--- config.mk ---
export PLATFORM = ihp-sg13g2
export DESIGN_NAME = matriz_writer_flat
export DESIGN_NICKNAME = d
export VERILOG_FILES = /design/src/rtl/matriz_pkg.sv /design/src/rtl/matriz_writer_if.sv /design/src/rtl/matriz_index_counter.sv /design/src/rtl/matriz_writer.sv /design/src/flat_wrapper.sv
export SDC_FILE = /design/constraint.sdc
export NUM_CORES = 1
export LEC_CHECK = 0
export ABC_AREA = 1
export BUFFER_PORTS_ARGS = -buffer_cell sg13g2_buf_2
export CAP_MARGIN = 20
export CELL_PAD_IN_SITES_DETAIL_PLACEMENT = 0
export CELL_PAD_IN_SITES_GLOBAL_PLACEMENT = 1
export CORE_ASPECT_RATIO = 0.6
export CORE_UTILIZATION = 30
export DETAILED_ROUTE_END_ITERATION = 8
export PLACE_DENSITY = 0.71
export SYNTH_ARGS = -nofsm -noshare
export SYNTH_HDL_FRONTEND = slang
export SYNTH_HIERARCHICAL = 1
export SYNTH_SLANG_ARGS = --single-unit
--- constraint.sdc ---
create_clock -name clk -period 10.3 [get_ports clk]
set_input_delay 2.06 -clock clk [delete_from_list [all_inputs] [get_ports clk]]
set_output_delay 2.06 -clock clk [all_outputs]
set_load 0.05 [all_outputs]
--- src/rtl/matriz_pkg.sv ---
// Shared constants, FSM state type and width helper for the matrix writeback block.
package matriz_pkg;
  localparam int ROWS_DEF   = 10;
  localparam int COLS_DEF   = 10;
  localparam int CELL_W_DEF = 4;
  localparam int MEM_WORDS  = 2048;
  localparam int ADDR_W     = 11;
  localparam int WORD_W     = 32;

  typedef enum logic [1:0] {
    ST_IDLE  = 2'd0,
    ST_WRITE = 2'd1,
    ST_DONE  = 2'd2
  } state_t;

  function automatic int idx_w(input int n);
    return (n > 1) ? $clog2(n) : 1;
  endfunction
endpackage

--- src/rtl/matriz_writer_if.sv ---
// Word-write memory bus: the writer drives address/data/strobe, memory answers with ready.
interface matriz_writer_if;
  import matriz_pkg::*;

  logic [ADDR_W-1:0] mem_addr;
  logic [WORD_W-1:0] mem_wdata;
  logic              mem_we;
  logic              mem_ready;

  modport master (output mem_addr, output mem_wdata, output mem_we, input mem_ready);
  modport slave  (input mem_addr, input mem_wdata, input mem_we, output mem_ready);
endinterface

--- src/rtl/matriz_index_counter.sv ---
// Row-major row/col walker with a parallel incrementing word address (no multiplier).
module matriz_index_counter
  import matriz_pkg::*;
#(
  parameter int ROWS      = ROWS_DEF,
  parameter int COLS      = COLS_DEF,
  parameter int BASE_ADDR = 0
) (
  input  logic                      clk,
  input  logic                      rst,
  input  logic                      clr,
  input  logic                      adv,
  output logic [idx_w(ROWS)-1:0]    row,
  output logic [idx_w(COLS)-1:0]    col,
  output logic [ADDR_W-1:0]         addr,
  output logic                      last
);
  localparam int RW = idx_w(ROWS);
  localparam int CW = idx_w(COLS);

  logic [RW-1:0]     row_q, row_d;
  logic [CW-1:0]     col_q, col_d;
  logic [ADDR_W-1:0] addr_q, addr_d;

  always_comb begin
    row_d  = row_q;
    col_d  = col_q;
    addr_d = addr_q;
    if (clr) begin
      row_d  = '0;
      col_d  = '0;
      addr_d = ADDR_W'(BASE_ADDR);
    end else if (adv) begin
      addr_d = addr_q + ADDR_W'(1);
      if (col_q == CW'(COLS - 1)) begin
        col_d = '0;
        row_d = row_q + RW'(1);
      end else begin
        col_d = col_q + CW'(1);
      end
    end
  end

  always_ff @(posedge clk or posedge rst) begin
    if (rst) begin
      row_q  <= '0;
      col_q  <= '0;
      addr_q <= '0;
    end else begin
      row_q  <= row_d;
      col_q  <= col_d;
      addr_q <= addr_d;
    end
  end

  assign row  = row_q;
  assign col  = col_q;
  assign addr = addr_q;
  assign last = (row_q == RW'(ROWS - 1)) && (col_q == CW'(COLS - 1));
endmodule

--- src/rtl/matriz_writer.sv ---
// Snapshots a ROWSxCOLS matrix on start and writes it row-major, one word per cell,
// into the 2048-word memory space starting at BASE_ADDR, honouring mem_ready backpressure.
module matriz_writer
  import matriz_pkg::*;
#(
  parameter int ROWS      = ROWS_DEF,
  parameter int COLS      = COLS_DEF,
  parameter int CELL_W    = CELL_W_DEF,
  parameter int BASE_ADDR = 0
) (
  input  logic               clk,
  input  logic               rst,
  input  logic               start,
  input  logic [CELL_W-1:0]  matriz [ROWS][COLS],
  matriz_writer_if.master    mem,
  output logic               busy,
  output logic               done
);
  localparam int RW = idx_w(ROWS);
  localparam int CW = idx_w(COLS);

  if (BASE_ADDR + ROWS * COLS > MEM_WORDS) begin : g_addr_range
    $error("matriz_writer: BASE_ADDR + ROWS*COLS exceeds the memory space");
  end

  state_t              state_q, state_d;
  logic                we_q, we_d;
  logic                busy_q, busy_d;
  logic                done_q, done_d;
  logic [WORD_W-1:0]   wdata_q, wdata_d;
  logic [CELL_W-1:0]   snap_q [ROWS][COLS];
  logic [CELL_W-1:0]   snap_d [ROWS][COLS];

  logic                clr, adv, last;
  logic [RW-1:0]       row, nrow;
  logic [CW-1:0]       col, ncol;
  logic [ADDR_W-1:0]   addr;

  matriz_index_counter #(
    .ROWS      (ROWS),
    .COLS      (COLS),
    .BASE_ADDR (BASE_ADDR)
  ) u_idx (
    .clk  (clk),
    .rst  (rst),
    .clr  (clr),
    .adv  (adv),
    .row  (row),
    .col  (col),
    .addr (addr),
    .last (last)
  );

  // Data is registered, so it is fetched for the cell the counter moves to next.
  always_comb begin
    if (col == CW'(COLS - 1)) begin
      nrow = row + RW'(1);
      ncol = '0;
    end else begin
      nrow = row;
      ncol = col + CW'(1);
    end
  end

  always_comb begin
    state_d = state_q;
    we_d    = we_q;
    busy_d  = busy_q;
    done_d  = 1'b0;
    wdata_d = wdata_q;
    snap_d  = snap_q;
    clr     = 1'b0;
    adv     = 1'b0;
    unique case (state_q)
      ST_IDLE: begin
        if (start) begin
          snap_d  = matriz;
          clr     = 1'b1;
          state_d = ST_WRITE;
          we_d    = 1'b1;
          busy_d  = 1'b1;
          wdata_d = WORD_W'(matriz[0][0]);
        end
      end
      ST_WRITE: begin
        if (mem.mem_ready) begin
          if (last) begin
            state_d = ST_DONE;
            we_d    = 1'b0;
            busy_d  = 1'b0;
            done_d  = 1'b1;
          end else begin
            adv     = 1'b1;
            wdata_d = WORD_W'(snap_q[nrow][ncol]);
          end
        end
      end
      ST_DONE: state_d = ST_IDLE;
      default: state_d = ST_IDLE;
    endcase
  end

  always_ff @(posedge clk or posedge rst) begin
    if (rst) begin
      state_q <= ST_IDLE;
      we_q    <= 1'b0;
      busy_q  <= 1'b0;
      done_q  <= 1'b0;
      wdata_q <= '0;
      for (int r = 0; r < ROWS; r++) begin
        for (int c = 0; c < COLS; c++) begin
          snap_q[r][c] <= '0;
        end
      end
    end else begin
      state_q <= state_d;
      we_q    <= we_d;
      busy_q  <= busy_d;
      done_q  <= done_d;
      wdata_q <= wdata_d;
      snap_q  <= snap_d;
    end
  end

  assign mem.mem_addr  = addr;
  assign mem.mem_wdata = wdata_q;
  assign mem.mem_we    = we_q;
  assign busy          = busy_q;
  assign done          = done_q;
endmodule
--- src/flat_wrapper.sv ---
// flat-port wrapper written by rule: the top's interface ports become plain ports
module matriz_writer_flat import matriz_pkg::*;
#(
  parameter int ROWS      = ROWS_DEF,
  parameter int COLS      = COLS_DEF,
  parameter int CELL_W    = CELL_W_DEF,
  parameter int BASE_ADDR = 0
)
  (clk, rst, start, matriz, busy, done, mem_mem_addr, mem_mem_wdata, mem_mem_we, mem_mem_ready);
  matriz_writer_if mem_i ();
  input  logic clk;
  input  logic rst;
  input  logic start;
  input  logic [CELL_W-1:0] matriz[ROWS][COLS];
  output logic busy;
  output logic done;
  output wire logic [$bits(mem_i.mem_addr)-1:0] mem_mem_addr;
  output wire logic [$bits(mem_i.mem_wdata)-1:0] mem_mem_wdata;
  output wire logic [$bits(mem_i.mem_we)-1:0] mem_mem_we;
  input wire logic [$bits(mem_i.mem_ready)-1:0] mem_mem_ready;
  assign mem_mem_addr = mem_i.mem_addr;
  assign mem_mem_wdata = mem_i.mem_wdata;
  assign mem_mem_we = mem_i.mem_we;
  assign mem_i.mem_ready = mem_mem_ready;
  matriz_writer #(.ROWS(ROWS), .COLS(COLS), .CELL_W(CELL_W), .BASE_ADDR(BASE_ADDR)) u_core (.clk(clk), .rst(rst), .start(start), .matriz(matriz), .mem(mem_i), .busy(busy), .done(done));
endmodule
==> results of run 1 <==
-- synthesized netlist by cell type (all sizes together), types with 6 or more instances --
master,number
a21oi,342
a22oi,8
and2,6
buf,185
dfrbpq,427
inv,204
mux2,235
nand2,289
nand2b,15
nand3,191
nand3b,9
nor2,305
nor2b,17
nor3,15
o21ai,66
xnor2,6
-- final timing paths --
| path | from | to | slack, ns | depth (start not counted) |
|---|---|---|---|---|
| min in group asynchronous | rst | u_core/u_idx/addr[4] | 2.12 | 2 |
| worst max register to register | u_core/u_idx/col[0] | u_core/mem.mem_wdata[2] | 6.84 | 21 |
| max in group clk | start | u_core/snap_q[206] | 6.37 | 11 |
| worst max-delay path | rst | u_core/snap_q[198] | 6.26 | 10 |
| worst min register to register | u_core/snap_q[339] | u_core/snap_q[339] | 0.29 | 2 |
| worst min-delay path | u_core/snap_q[339] | u_core/snap_q[339] | 0.29 | 2 |
-- worst max-delay path: stages --
cell	delay (ns)
buf_2	0.06
inv_1	0.18
buf_1	0.24
buf_1	0.27
buf_1	0.22
buf_1	0.22
buf_1	0.26
buf_1	0.19
buf_1	0.21
buf_1	0.23
-- state kept, by name, indices dropped and copies added, names as in the netlist --
| signal | flops |
|---|---|
| u_core/busy | 1 |
| u_core/done | 1 |
| u_core/mem.mem_wdata | 4 |
| u_core/snap_q | 400 |
| u_core/state_q | 2 |
| u_core/u_idx/addr | 11 |
| u_core/u_idx/col | 4 |
| u_core/u_idx/row | 4 |
-- through the flow --
| stage | instance area, um2 | utilization, % | total power, mW |
|---|---|---|---|
| after floorplan | 39300 | - | 4.85 |
| after global placement | 43100 | 33.6 | 5.40 |
| after detailed placement | 43100 | 33.6 | 5.42 |
| after CTS | 46100 | 35.9 | 6.86 |
| after global routing | 46100 | 35.9 | 7.20 |
| final | 46100 | 35.9 | 6.83 |
-- layer usage --
| metal | vias up | share of wire (%) | global-route usage [%] |
|---|---|---|---|
| Metal2 | 7956 | 50 | 19.0 |
| Metal3 | 138 | 49 | 15.7 |
| Metal4 | 2 | 0.81 | 0 |
| Metal1 | 9175 | - | - |
| Metal5 | - | 0.013 | 0 |
-- logic make-up (layout without fill, tap and decap cells) --
family,Yosys count,count (layout)
simple gates,853,853
flops,427,427
compound gates,419,419
buf+inv,389,970
mux,235,235
xor+xnor,6,6
other cells,1,28
-- power by group through the flow --
| stage | Combinational, mW | Sequential [mW] | Clock (mW) |
|---|---|---|---|
| after global placement | 1.87 | 3.54 | 0 |
| after CTS | 1.89 | 3.52 | 1.45 |
| after global routing | 2.11 | 3.58 | 1.52 |
| after floorplan | 1.31 | 3.54 | 0 |
| after detailed placement | 1.88 | 3.54 | 0 |
| final | 1.86 | 3.52 | 1.45 |
-- placed cells by master, fill, tap and decap left out, types with 4 or more instances in the layout --
cell | Yosys | layout
inv_2 | 4 | 4
dfrbpq_1 | 427 | 427
xnor2_1 | 6 | 6
nor2b_1 | 16 | 16
a21oi_1 | 339 | 339
nand2_2 | 20 | 20
buf_16 | 2 | 66
a22oi_1 | 8 | 8
o21ai_1 | 66 | 66
tielo | 1 | 28
inv_1 | 197 | 197
and2_1 | 6 | 6
buf_1 | 109 | 279
mux2_1 | 235 | 235
nand2b_1 | 15 | 15
nor2_2 | 7 | 7
nor3_1 | 13 | 13
nor2_1 | 298 | 298
nand3_1 | 191 | 191
nand2_1 | 269 | 269
nand3b_1 | 9 | 9
buf_2 | 28 | 421
-- cell type report --
type                       count  area [um2]
inverter                     204        1150
clock buffer                  66        2990
tie                           28         203
timing repair buffer         700        5840
fill                        8274       82400
multi-input combinational   1513       15000
sequential                   427       20900
==> impl_metrics.csv, run 1 <==
group,metric,value,unit
run_status,status,"finished clean",
power,p_int,4.99,mW
sta,setup_ws,6.26,ns
sta,setup_tns,0,ns
cts,cts-resized-gates,0,
routing,drtIter0Drc,723,
power,swShare,26.8,%
power,p_per_area,148,nW/um2
sta,finalSetupViolations,0,
cells_and_area,areaGrowthSynthToFinish,17.9,%
cts,hold_buffers,0,
worst_setup_path,worst_setup_path_start_kind,"primary input",
routing,drc,0,
cts,cts_buffers,63,
die,ioPinCount,450,
synth,yosys_warnings,5,
power,power.switching,1.83,mW
grt,antenna_found_initial,2,
placement,dp_cells,2872,
placement,numPortBuffers,421,
grt,grt_max_degree,9,
synth,synth_compound_area_share,9.82,%
die,start_util,30.5,%
cts,clk_latency,0.30,ns
routing,drtAntennaViolNets,0,
routing,routed_wl,108000,um
sta,hold_ws,0.285,ns
grt,grt_overflow,0,
synth,synthXorXnorAreaFrac,0.223,%
cells_and_area,nNetsFinal,3341,
synth,ys_seq_area_share,53.5,%
die,dieHeight,315,um
synth,synthDistinctLibCells,33,
routing,vias_per_cell,5.88,
routing,wl_metal2,53400,um
worst_setup_path,critPathCaptureType,"asynchronous set/reset pin",
power,pwr-share-clk,21.2,%
grt,grt_first_pass_wirelength,152000,um
die,chipWidth,501,um
worst_setup_path,cp_max_fo,8,
sta,hold_violations,0,
synth,synth_top_area_cell,"dfrbpq_1",
sta,slew_violations,0,
placement,dp_hpwl,89600,um
power,p_leak,5400,nW
synth,yosys.area_share.simple,17.4,%
synth,synth_flop_cell,"dfrbpq_1",
grt,grt_pass1_vias,19099,
sta,rsz0062_at_grt,"false",
worst_setup_path,arrival,4.17,ns
synth,netlist_instances,2330,
synth,synth-seq-cells,427,
routing,drtPass1Iterations,4,
power,pwr-share-comb,27.2,%
synth,synthMuxAreaShare,10.9,%
sta,worst_pin_slew,0.558,ns
power,peakVddDrop,3.30,mV
routing,wl_metal3,53200,um
cts,cts.sinks,427,
cells_and_area,antenna_cells,0,
synth,synth_top_area_share,53.5,%
synth,synth_area_per_cell,16.8,um2
cts,htree_levels,3,
cts,root_buffer,"buf_16",
cts,clkTransAtPathRegs,0.03,ns
cts,clk_path_buf_depth,3,
cts,cts_tree,"built",
sta,max_freq,247,MHz
synth,synthTopCellsByArea,"dfrbpq_1 53%, mux2_1 11%, a21oi_1 7.9%",
die,nWellTaps,0,
cells_and_area,fin_cells,2938,
synth,synthesis.area,39100,um2
cts,post-cts-setup-buffers,0,
worst_setup_path,path_class,"primary input to asynchronous set/reset pin",
routing,wl_metal4,872,um
die,core,128000,um2
sta,drv_fanout,0,
routing,num_vias,17271,
worst_hold_path,hp-class,"flip-flop to flip-flop",
routing,detail_route.wl_per_cell,36.6,um
sta,clock_skew,0.00867,ns
sta,period_needed,4.04,ns
placement,gp_congestion,0.520,
worst_setup_path,cp_data_required_time,10.42,ns
die,num_rows,73,
cells_and_area,drive_above_1_share,17.9,%
die,dieArea,158000,um2
synth,synth_comb_area_leader,"simple AND/OR/NAND/NOR gates",
run,drv_cap,0,
power,seqPwrFrac,51.6,%
sta,finalCritPeriodShare,39.3,%
sta,slew_headroom,77.8,%
placement,post-place-ws,5.88,ns
grt,grtUsageTotal,8.63,%
Power figures use the tool's default switching activity.
==> run 2: changes to the inputs <==
--- a/config.mk
+++ b/config.mk
@@ -5,7 +5,7 @@
 export SDC_FILE = /design/constraint.sdc
 export NUM_CORES = 1
 export LEC_CHECK = 0
-export ABC_AREA = 1
+export ABC_AREA = 0
 export BUFFER_PORTS_ARGS = -buffer_cell sg13g2_buf_2
 export CAP_MARGIN = 20
 export CELL_PAD_IN_SITES_DETAIL_PLACEMENT = 0
@@ -13,7 +13,7 @@
 export CORE_ASPECT_RATIO = 0.6
 export CORE_UTILIZATION = 30
 export DETAILED_ROUTE_END_ITERATION = 8
-export PLACE_DENSITY = 0.71
+export PLACE_DENSITY = 0.69
 export SYNTH_ARGS = -nofsm -noshare
 export SYNTH_HDL_FRONTEND = slang
 export SYNTH_HIERARCHICAL = 1
==> constraint.sdc (replaced) <==
create_clock -name clk -period 4.1 [get_ports clk]
set_input_delay 0.82 -clock clk [delete_from_list [all_inputs] [get_ports clk]]
set_output_delay 0.82 -clock clk [all_outputs]
set_load 0.05 [all_outputs]
==> impl_metrics.csv, run 2 <==
group,metric,value,unit
run_status,status,"finished clean",
worst_setup_path,cp_cell_sequence,"buf_1 > buf_1 > buf_1 > and2_1 > xnor2_1 > buf_1 > buf_1 > nand4_1 > a21o_1 > a21oi_1 > nor3_1 > a221oi_1 > a22oi_1",
placement,place_area,42500,um2
sta,finalCritPeriodShare,65.6,%
worst_setup_path,r2r-end,"u_core/mem.mem_wdata[0]",
worst_setup_path,cp_data_required_time,4.27,ns
synth,synth_most_common_cell,"mux2_1",
cts,hold_buffers,0,
sta,slew_headroom,71.6,%
sta,worst_pin_slew,0.711,ns
sta,setup_tns,0,ns
power,finalPower,16.7,mW
sta,max_freq,372,MHz
die,core,127000,um2
routing,wl_metal2,53500,um
sta,hold_ws,0.296,ns
synth,yosys_warnings,5,
synth,ys_seq_area_share,54.4,%
routing,drtIter0Drc,771,
synth,synth_flop_cell,"dfrbpq_1",
worst_hold_path,hp-start,"u_core/state_q[1]",
sta,period_needed,2.69,ns
routing,wl_metal3,57600,um
run,drv_cap,0,
power,seqPwrFrac,50.2,%
sta,rsz0062_at_grt,"false",
cells_and_area,antenna_cells,0,
synth,synth_top_area_share,54.4,%
routing,drtAntennaViolNets,0,
routing,num_vias,15673,
worst_setup_path,slowest_stage,"xnor2_1",
cells_and_area,areaGrowthSynthToFinish,18.3,%
power,pwr-share-clk,21.7,%
cells_and_area,largest_reg_flops,400,
die,dieHeight,312,um
cts,clkTransAtPathRegs,0.03,ns
synth,synthTopCellsByArea,"dfrbpq_1 54%, mux2_1 23%, mux4_1 2.1%",
cts,root_buffer,"buf_16",
sta,setup_ws,1.41,ns
worst_hold_path,hold_end,"u_core/state_q[0]",
placement,dp_hpwl,94900,um
cts,cts_buffers,63,
grt,grt_max_degree,9,
worst_setup_path,path_class,"flip-flop to flip-flop",
grt,grtUsageTotal,9.20,%
power,p_int,12.2,mW
cells_and_area,design_area,45500,um2
cells_and_area,nFillCells,7874,
synth,synthDistinctLibCells,40,
power,p_per_area,367,nW/um2
die,nWellTaps,0,
cts,post-cts-setup-buffers,0,
sta,hold_violations,0,
grt,antenna_found_initial,0,
cts,htree_levels,3,
sta,slew_violations,0,
routing,vias_per_cell,6.69,
routing,detail_route.wl_per_cell,48.3,um
worst_setup_path,arrival,2.86,ns
worst_setup_path,worstRegToRegCells,13,
cells_and_area,drive_above_1_share,21.9,%
worst_setup_path,critPathCaptureType,"flip-flop",
synth,yosys-top-cells-count,"491 x mux2_1, 427 x dfrbpq_1, 95 x buf_1, 89 x nand2_1, 85 x o21ai_1",
cells_and_area,layout_commonest_cell,"mux2_1",
grt,grt_overflow,0,
routing,wl_metal4,2010,um
routing,drc,0,
placement,numPortBuffers,421,
routing,routed_wl,113000,um
placement,gp_congestion,0.565,
cells_and_area,nNetsFinal,2747,
power,power.switching,4.51,mW
die,ioPinCount,450,
cts,cts-resized-gates,0,
power,p_leak,5440,nW
cells_and_area,regMostFlops,"u_core/snap_q",
sta,clock_skew,0.00768,ns
grt,grt_pass1_vias,17223,
synth,synth_top_area_cell,"dfrbpq_1",
cts,cts_tree,"built",
worst_setup_path,worstReg2RegStart,"u_core/u_idx/col[0]",
sta,finalSetupViolations,0,
cts,clk_latency,0.30,ns
synth,netlist_instances,1753,
worst_hold_path,hp-class,"flip-flop to flip-flop",
worst_setup_path,max_stage_delay,0.35,ns
cells_and_area,final_cell_mix,"491 x mux2_1, 427 x buf_2, 427 x dfrbpq_1",
power,peakVddDrop,3.19,mV
sta,drv_fanout,0,
die,dieArea,155000,um2
cts,cts.sinks,427,
die,chipWidth,497,um
worst_hold_path,worstHoldPathCells,1,
worst_setup_path,worst_setup_path_start_kind,"flip-flop",
die,start_util,30.2,%
cts,clk_path_buf_depth,3,
placement,post-place-ws,1.46,ns
power,pwr-share-comb,28.2,%
power,swShare,27.0,%
synth,synth_area_per_cell,22.0,um2
worst_setup_path,crit_top_cell,"buf_1",
synth,synth-seq-cells,427,
routing,drtPass1Iterations,4,
grt,grt_first_pass_wirelength,156000,um
die,num_rows,73,
synth,synthesis.area,38500,um2
worst_setup_path,cp_max_fo,8,
worst_setup_path,r2r_setup_slack,1.41,ns
-- run 2: cell types whose count changed after synthesis, moves of 18 or more --
cell | before | now
nand3_1 | 191 | 46
nor4_1 | 1 | 19
nor2_1 | 298 | 72
mux4_1 | 0 | 21
nand2_1 | 269 | 89
o21ai_1 | 66 | 85
inv_1 | 197 | 28
a22oi_1 | 8 | 27
a21oi_1 | 339 | 75
nor3_1 | 13 | 43
mux2_1 | 235 | 491
a221oi_1 | 0 | 35
-- run 2: area by class of cell --
| type | instances | area (um2) | share of cell area [%] |
|---|---|---|---|
| timing repair buffer | 670 | 5680 | 12.5 |
| tie | 28 | 203 | 0.446 |
| sequential | 427 | 20900 | 46.0 |
| clock buffer | 66 | 2990 | 6.58 |
| multi-input combinational | 1124 | 15600 | 34.2 |
| inverter | 29 | 165 | 0.363 |
-- run 2: power by group through the flow --
stage	registers [mW]	clock network (mW)	logic, mW
after floorplan	8.17	0	3.33
after global placement	8.41	0	4.58
after detailed placement	8.41	0	4.61
after CTS	8.38	3.64	4.65
after global routing	8.50	3.79	5.03
final	8.37	3.62	4.70
-- run 2: cells by family after synthesis --
family / synth area share [%]
muxes: 25.2
DFF: 54.4
and+or+nand+nor: 8.24
AOI/OAI and AO/OA: 6.09
buffers and inverters: 5.21
xor gates and xnor gates: 0.867
other: 0.0189
-- run 2: stage by stage --
stage	instances	util [%]
2_1_floorplan	1780	-
3_3_place_gp	2278	33.4
3_5_place_dp	2278	33.4
4_1_cts	2344	35.7
5_1_grt	2344	35.7
6_report	2344	35.7
-- run 2: worst max-delay path, delay by kind of cell, from the launching register on --
family                    cells  cell delay (ns)
buffers and inverters         5             1.13
AOI/OAI and AO/OA             4             0.46
DFF                           1             0.26
xor gates and xnor gates      1             0.35
and+or+nand+nor               3             0.38
-- run 2: worst max path at each step --
stage | start | to | slack [ns] | depth (start not counted)
after floorplan | rst | u_core/busy | 1.31 | 1
after global placement | u_core/u_idx/col[0] | u_core/mem.mem_wdata[0] | 1.52 | 11
after detailed placement | u_core/u_idx/col[0] | u_core/mem.mem_wdata[0] | 1.46 | 13
after CTS | u_core/u_idx/col[0] | u_core/mem.mem_wdata[0] | 1.47 | 13
after global routing | u_core/u_idx/col[0] | u_core/mem.mem_wdata[0] | 1.28 | 13
final | u_core/u_idx/col[0] | u_core/mem.mem_wdata[0] | 1.41 | 13
-- run 2: metal layers --
| layer | up-vias | share of wire [%] | GRT usage (%) |
|---|---|---|---|
| Metal4 | 8 | 1.8 | 0.0617 |
| Metal5 | - | 0.10 | 0.0217 |
| Metal2 | 7545 | 47 | 19.7 |
| Metal1 | 7803 | - | - |
| Metal3 | 317 | 51 | 17.1 |
==> run 3: changes to the inputs <==
--- a/config.mk
+++ b/config.mk
@@ -13,7 +13,7 @@
 export CORE_ASPECT_RATIO = 0.6
 export CORE_UTILIZATION = 30
 export DETAILED_ROUTE_END_ITERATION = 8
-export PLACE_DENSITY = 0.69
+export PLACE_DENSITY = 0.71
 export SYNTH_ARGS = -nofsm -noshare
 export SYNTH_HDL_FRONTEND = slang
 export SYNTH_HIERARCHICAL = 1
==> constraint.sdc (replaced) <==
create_clock -name clk -period 2.2 [get_ports clk]
set_input_delay 0.44 -clock clk [delete_from_list [all_inputs] [get_ports clk]]
set_output_delay 0.44 -clock clk [all_outputs]
set_load 0.05 [all_outputs]
==> impl_metrics.csv, run 3 (same netlist as run 2, synthesis figures left out) <==
group,metric,value,unit
routing,wl_metal4,2250,um
grt,grt_first_pass_wirelength,159000,um
sta,slew_headroom,84.5,%
placement,gp_congestion,0.576,
grt,antenna_found_initial,0,
worst_setup_path,path_class,"flip-flop to flip-flop",
placement,numPortBuffers,421,
die,core,127000,um2
grt,grt_pass1_vias,17693,
cts,root_buffer,"buf_16",
cts,clk_path_buf_depth,3,
sta,finalSetupViolations,0,
cts,clk_latency,0.30,ns
worst_setup_path,worst_setup_path_start_kind,"flip-flop",
run,drv_cap,0,
cells_and_area,antenna_cells,0,
worst_setup_path,worstReg2RegStart,"u_core/u_idx/row[0]",
routing,drtAntennaViolNets,0,
cells_and_area,multiInputGateArea,15600,um2
worst_setup_path,cp_data_required_time,2.38,ns
sta,clock_skew,0.0127,ns
run_status,status,"finished clean",
grt,grtUsageTotal,9.30,%
cells_and_area,fin_cells,2409,
cts,cts.sinks,427,
worst_setup_path,worstRegToRegCells,13,
worst_setup_path,cp_max_fo,8,
cts,cts_buffers,63,
placement,dp_hpwl,96800,um
cells_and_area,seq_area,20900,um2
sta,period_needed,2.12,ns
cells_and_area,drive_above_1_share,25.1,%
cells_and_area,final_cell_mix,"491 x mux2_1, 480 x buf_2, 427 x dfrbpq_1",
grt,grt_overflow,0,
cells_and_area,nFillCells,7844,
worst_setup_path,r2r_setup_slack,0.08,ns
cts,cts_tree,"built",
cts,hold_buffers,0,
sta,rsz0062_at_grt,"true",
routing,num_vias,15970,
sta,setup_tns,0,ns
die,nWellTaps,0,
sta,hold_violations,0,
sta,finalCritPeriodShare,96.5,%
die,dieHeight,312,um
cells_and_area,regMostFlops,"u_core/snap_q",
die,chipWidth,497,um
cells_and_area,nNetsFinal,2812,
routing,drtIter0Drc,871,
placement,dp_cells,2334,
routing,detail_route.wl_per_cell,47.7,um
die,num_rows,73,
worst_setup_path,crit_path_start,"u_core/u_idx/row[0]",
power,p_per_area,676,nW/um2
routing,drc,0,
sta,max_freq,471,MHz
die,dieArea,155000,um2
worst_setup_path,r2r-end,"u_core/mem.mem_wdata[1]",
cells_and_area,final_util,36.5,%
grt,grt_max_degree,9,
routing,wl_metal2,55500,um
worst_setup_path,critPathCaptureType,"flip-flop",
routing,wl_metal3,56500,um
worst_setup_path,critical_path.endpoint,"u_core/mem.mem_wdata[1]",
sta,slew_violations,0,
routing,drtPass1Iterations,4,
cells_and_area,layout_commonest_cell,"mux2_1",
sta,drv_fanout,0,
worst_hold_path,hp-class,"flip-flop to flip-flop",
power,p_leak,5390,nW
cells_and_area,areaGrowthSynthToFinish,20.8,%
die,ioPinCount,450,
power,peakVddDrop,8.05,mV
worst_setup_path,arrival,2.30,ns
routing,routed_wl,115000,um
die,start_util,30.2,%
sta,worst_pin_slew,0.388,ns
routing,vias_per_cell,6.63,
cells_and_area,largest_reg_flops,400,
cts,clkTransAtPathRegs,0.03,ns
cts,htree_levels,3,
-- run 3: changes by cell type in the layout (fill, tap and decap cells not counted), sizes merged --
cell / change
buf: +65
-- run 3: per-stage QoR --
| stage | instance area, um2 | setup slack, ns | power [mW] | hold slack, ns |
|---|---|---|---|---|
| finish | 46500 | 0.0773 | 31.5 | 0.304 |
| global route | 46500 | -0.0273 | 32.6 | 0.255 |
| CTS | 46400 | 0.0178 | 31.4 | 0.242 |
| detailed placement | 43400 | -0.156 | 24.6 | 0.292 |
| global placement | 43400 | -0.162 | 24.5 | 0.292 |
| floorplan | 38700 | 0.436 | 21.4 | 0.279 |
-- run 3: what timing repair did --
item | in CTS | in global routing
setup endpoints to repair | 8 | 13
resized for setup | 4 | 10
setup buffers | 0 | 9
pin swaps | 1 | 5
endpoints found under the hold margin | 0 | 0
-- run 3: final cells by class --
cell class | count | area share, %
sequential | 427 | 45.0
multi-input combinational | 1124 | 33.5
timing repair buffer | 735 | 14.2
clock buffer | 66 | 6.44
tie | 28 | 0.437
inverter | 29 | 0.371
-- run 3: worst max-delay path, stage by stage (launching register included) --
cell and delay, ns:
dfrbpq_1 0.21, buf_2 0.14, buf_4 0.16, buf_1 0.14, buf_2 0.15, buf_2 0.15
mux2_1 0.19, nor2_1 0.10, nor3_1 0.07, a221oi_1 0.31, a21oi_1 0.08, a21oi_1 0.12
nor4_2 0.05, or3_1 0.14
-- run 3: how the worst min path moves through the flow --
stage | from | endpoint | depth (start not counted)
floorplan | u_core/snap_q[113] | u_core/snap_q[113] | 2
global placement | u_core/state_q[1] | u_core/state_q[0] | 1
detailed placement | u_core/state_q[1] | u_core/state_q[0] | 1
CTS | matriz[48] | u_core/snap_q[48] | 2
global route | matriz[262] | u_core/snap_q[262] | 3
finish | u_core/mem.mem_wdata[3] | u_core/mem.mem_wdata[3] | 2
-- run 3: power breakdown --
part	internal, mW	switching (mW)
Combinational	4.29	4.80
Sequential	14.3	1.31
Clock	4.36	2.37
Total	23.0	8.48
-- run 3: layer usage --
| layer | GRT usage, % | up-vias | share of wire (%) |
|---|---|---|---|
| Metal1 | - | 7916 | - |
| Metal2 | 20.3 | 7663 | 48 |
| Metal3 | 16.8 | 356 | 49 |
| Metal4 | 0.199 | 35 | 2.0 |
| Metal5 | 0.162 | - | 0.68 |
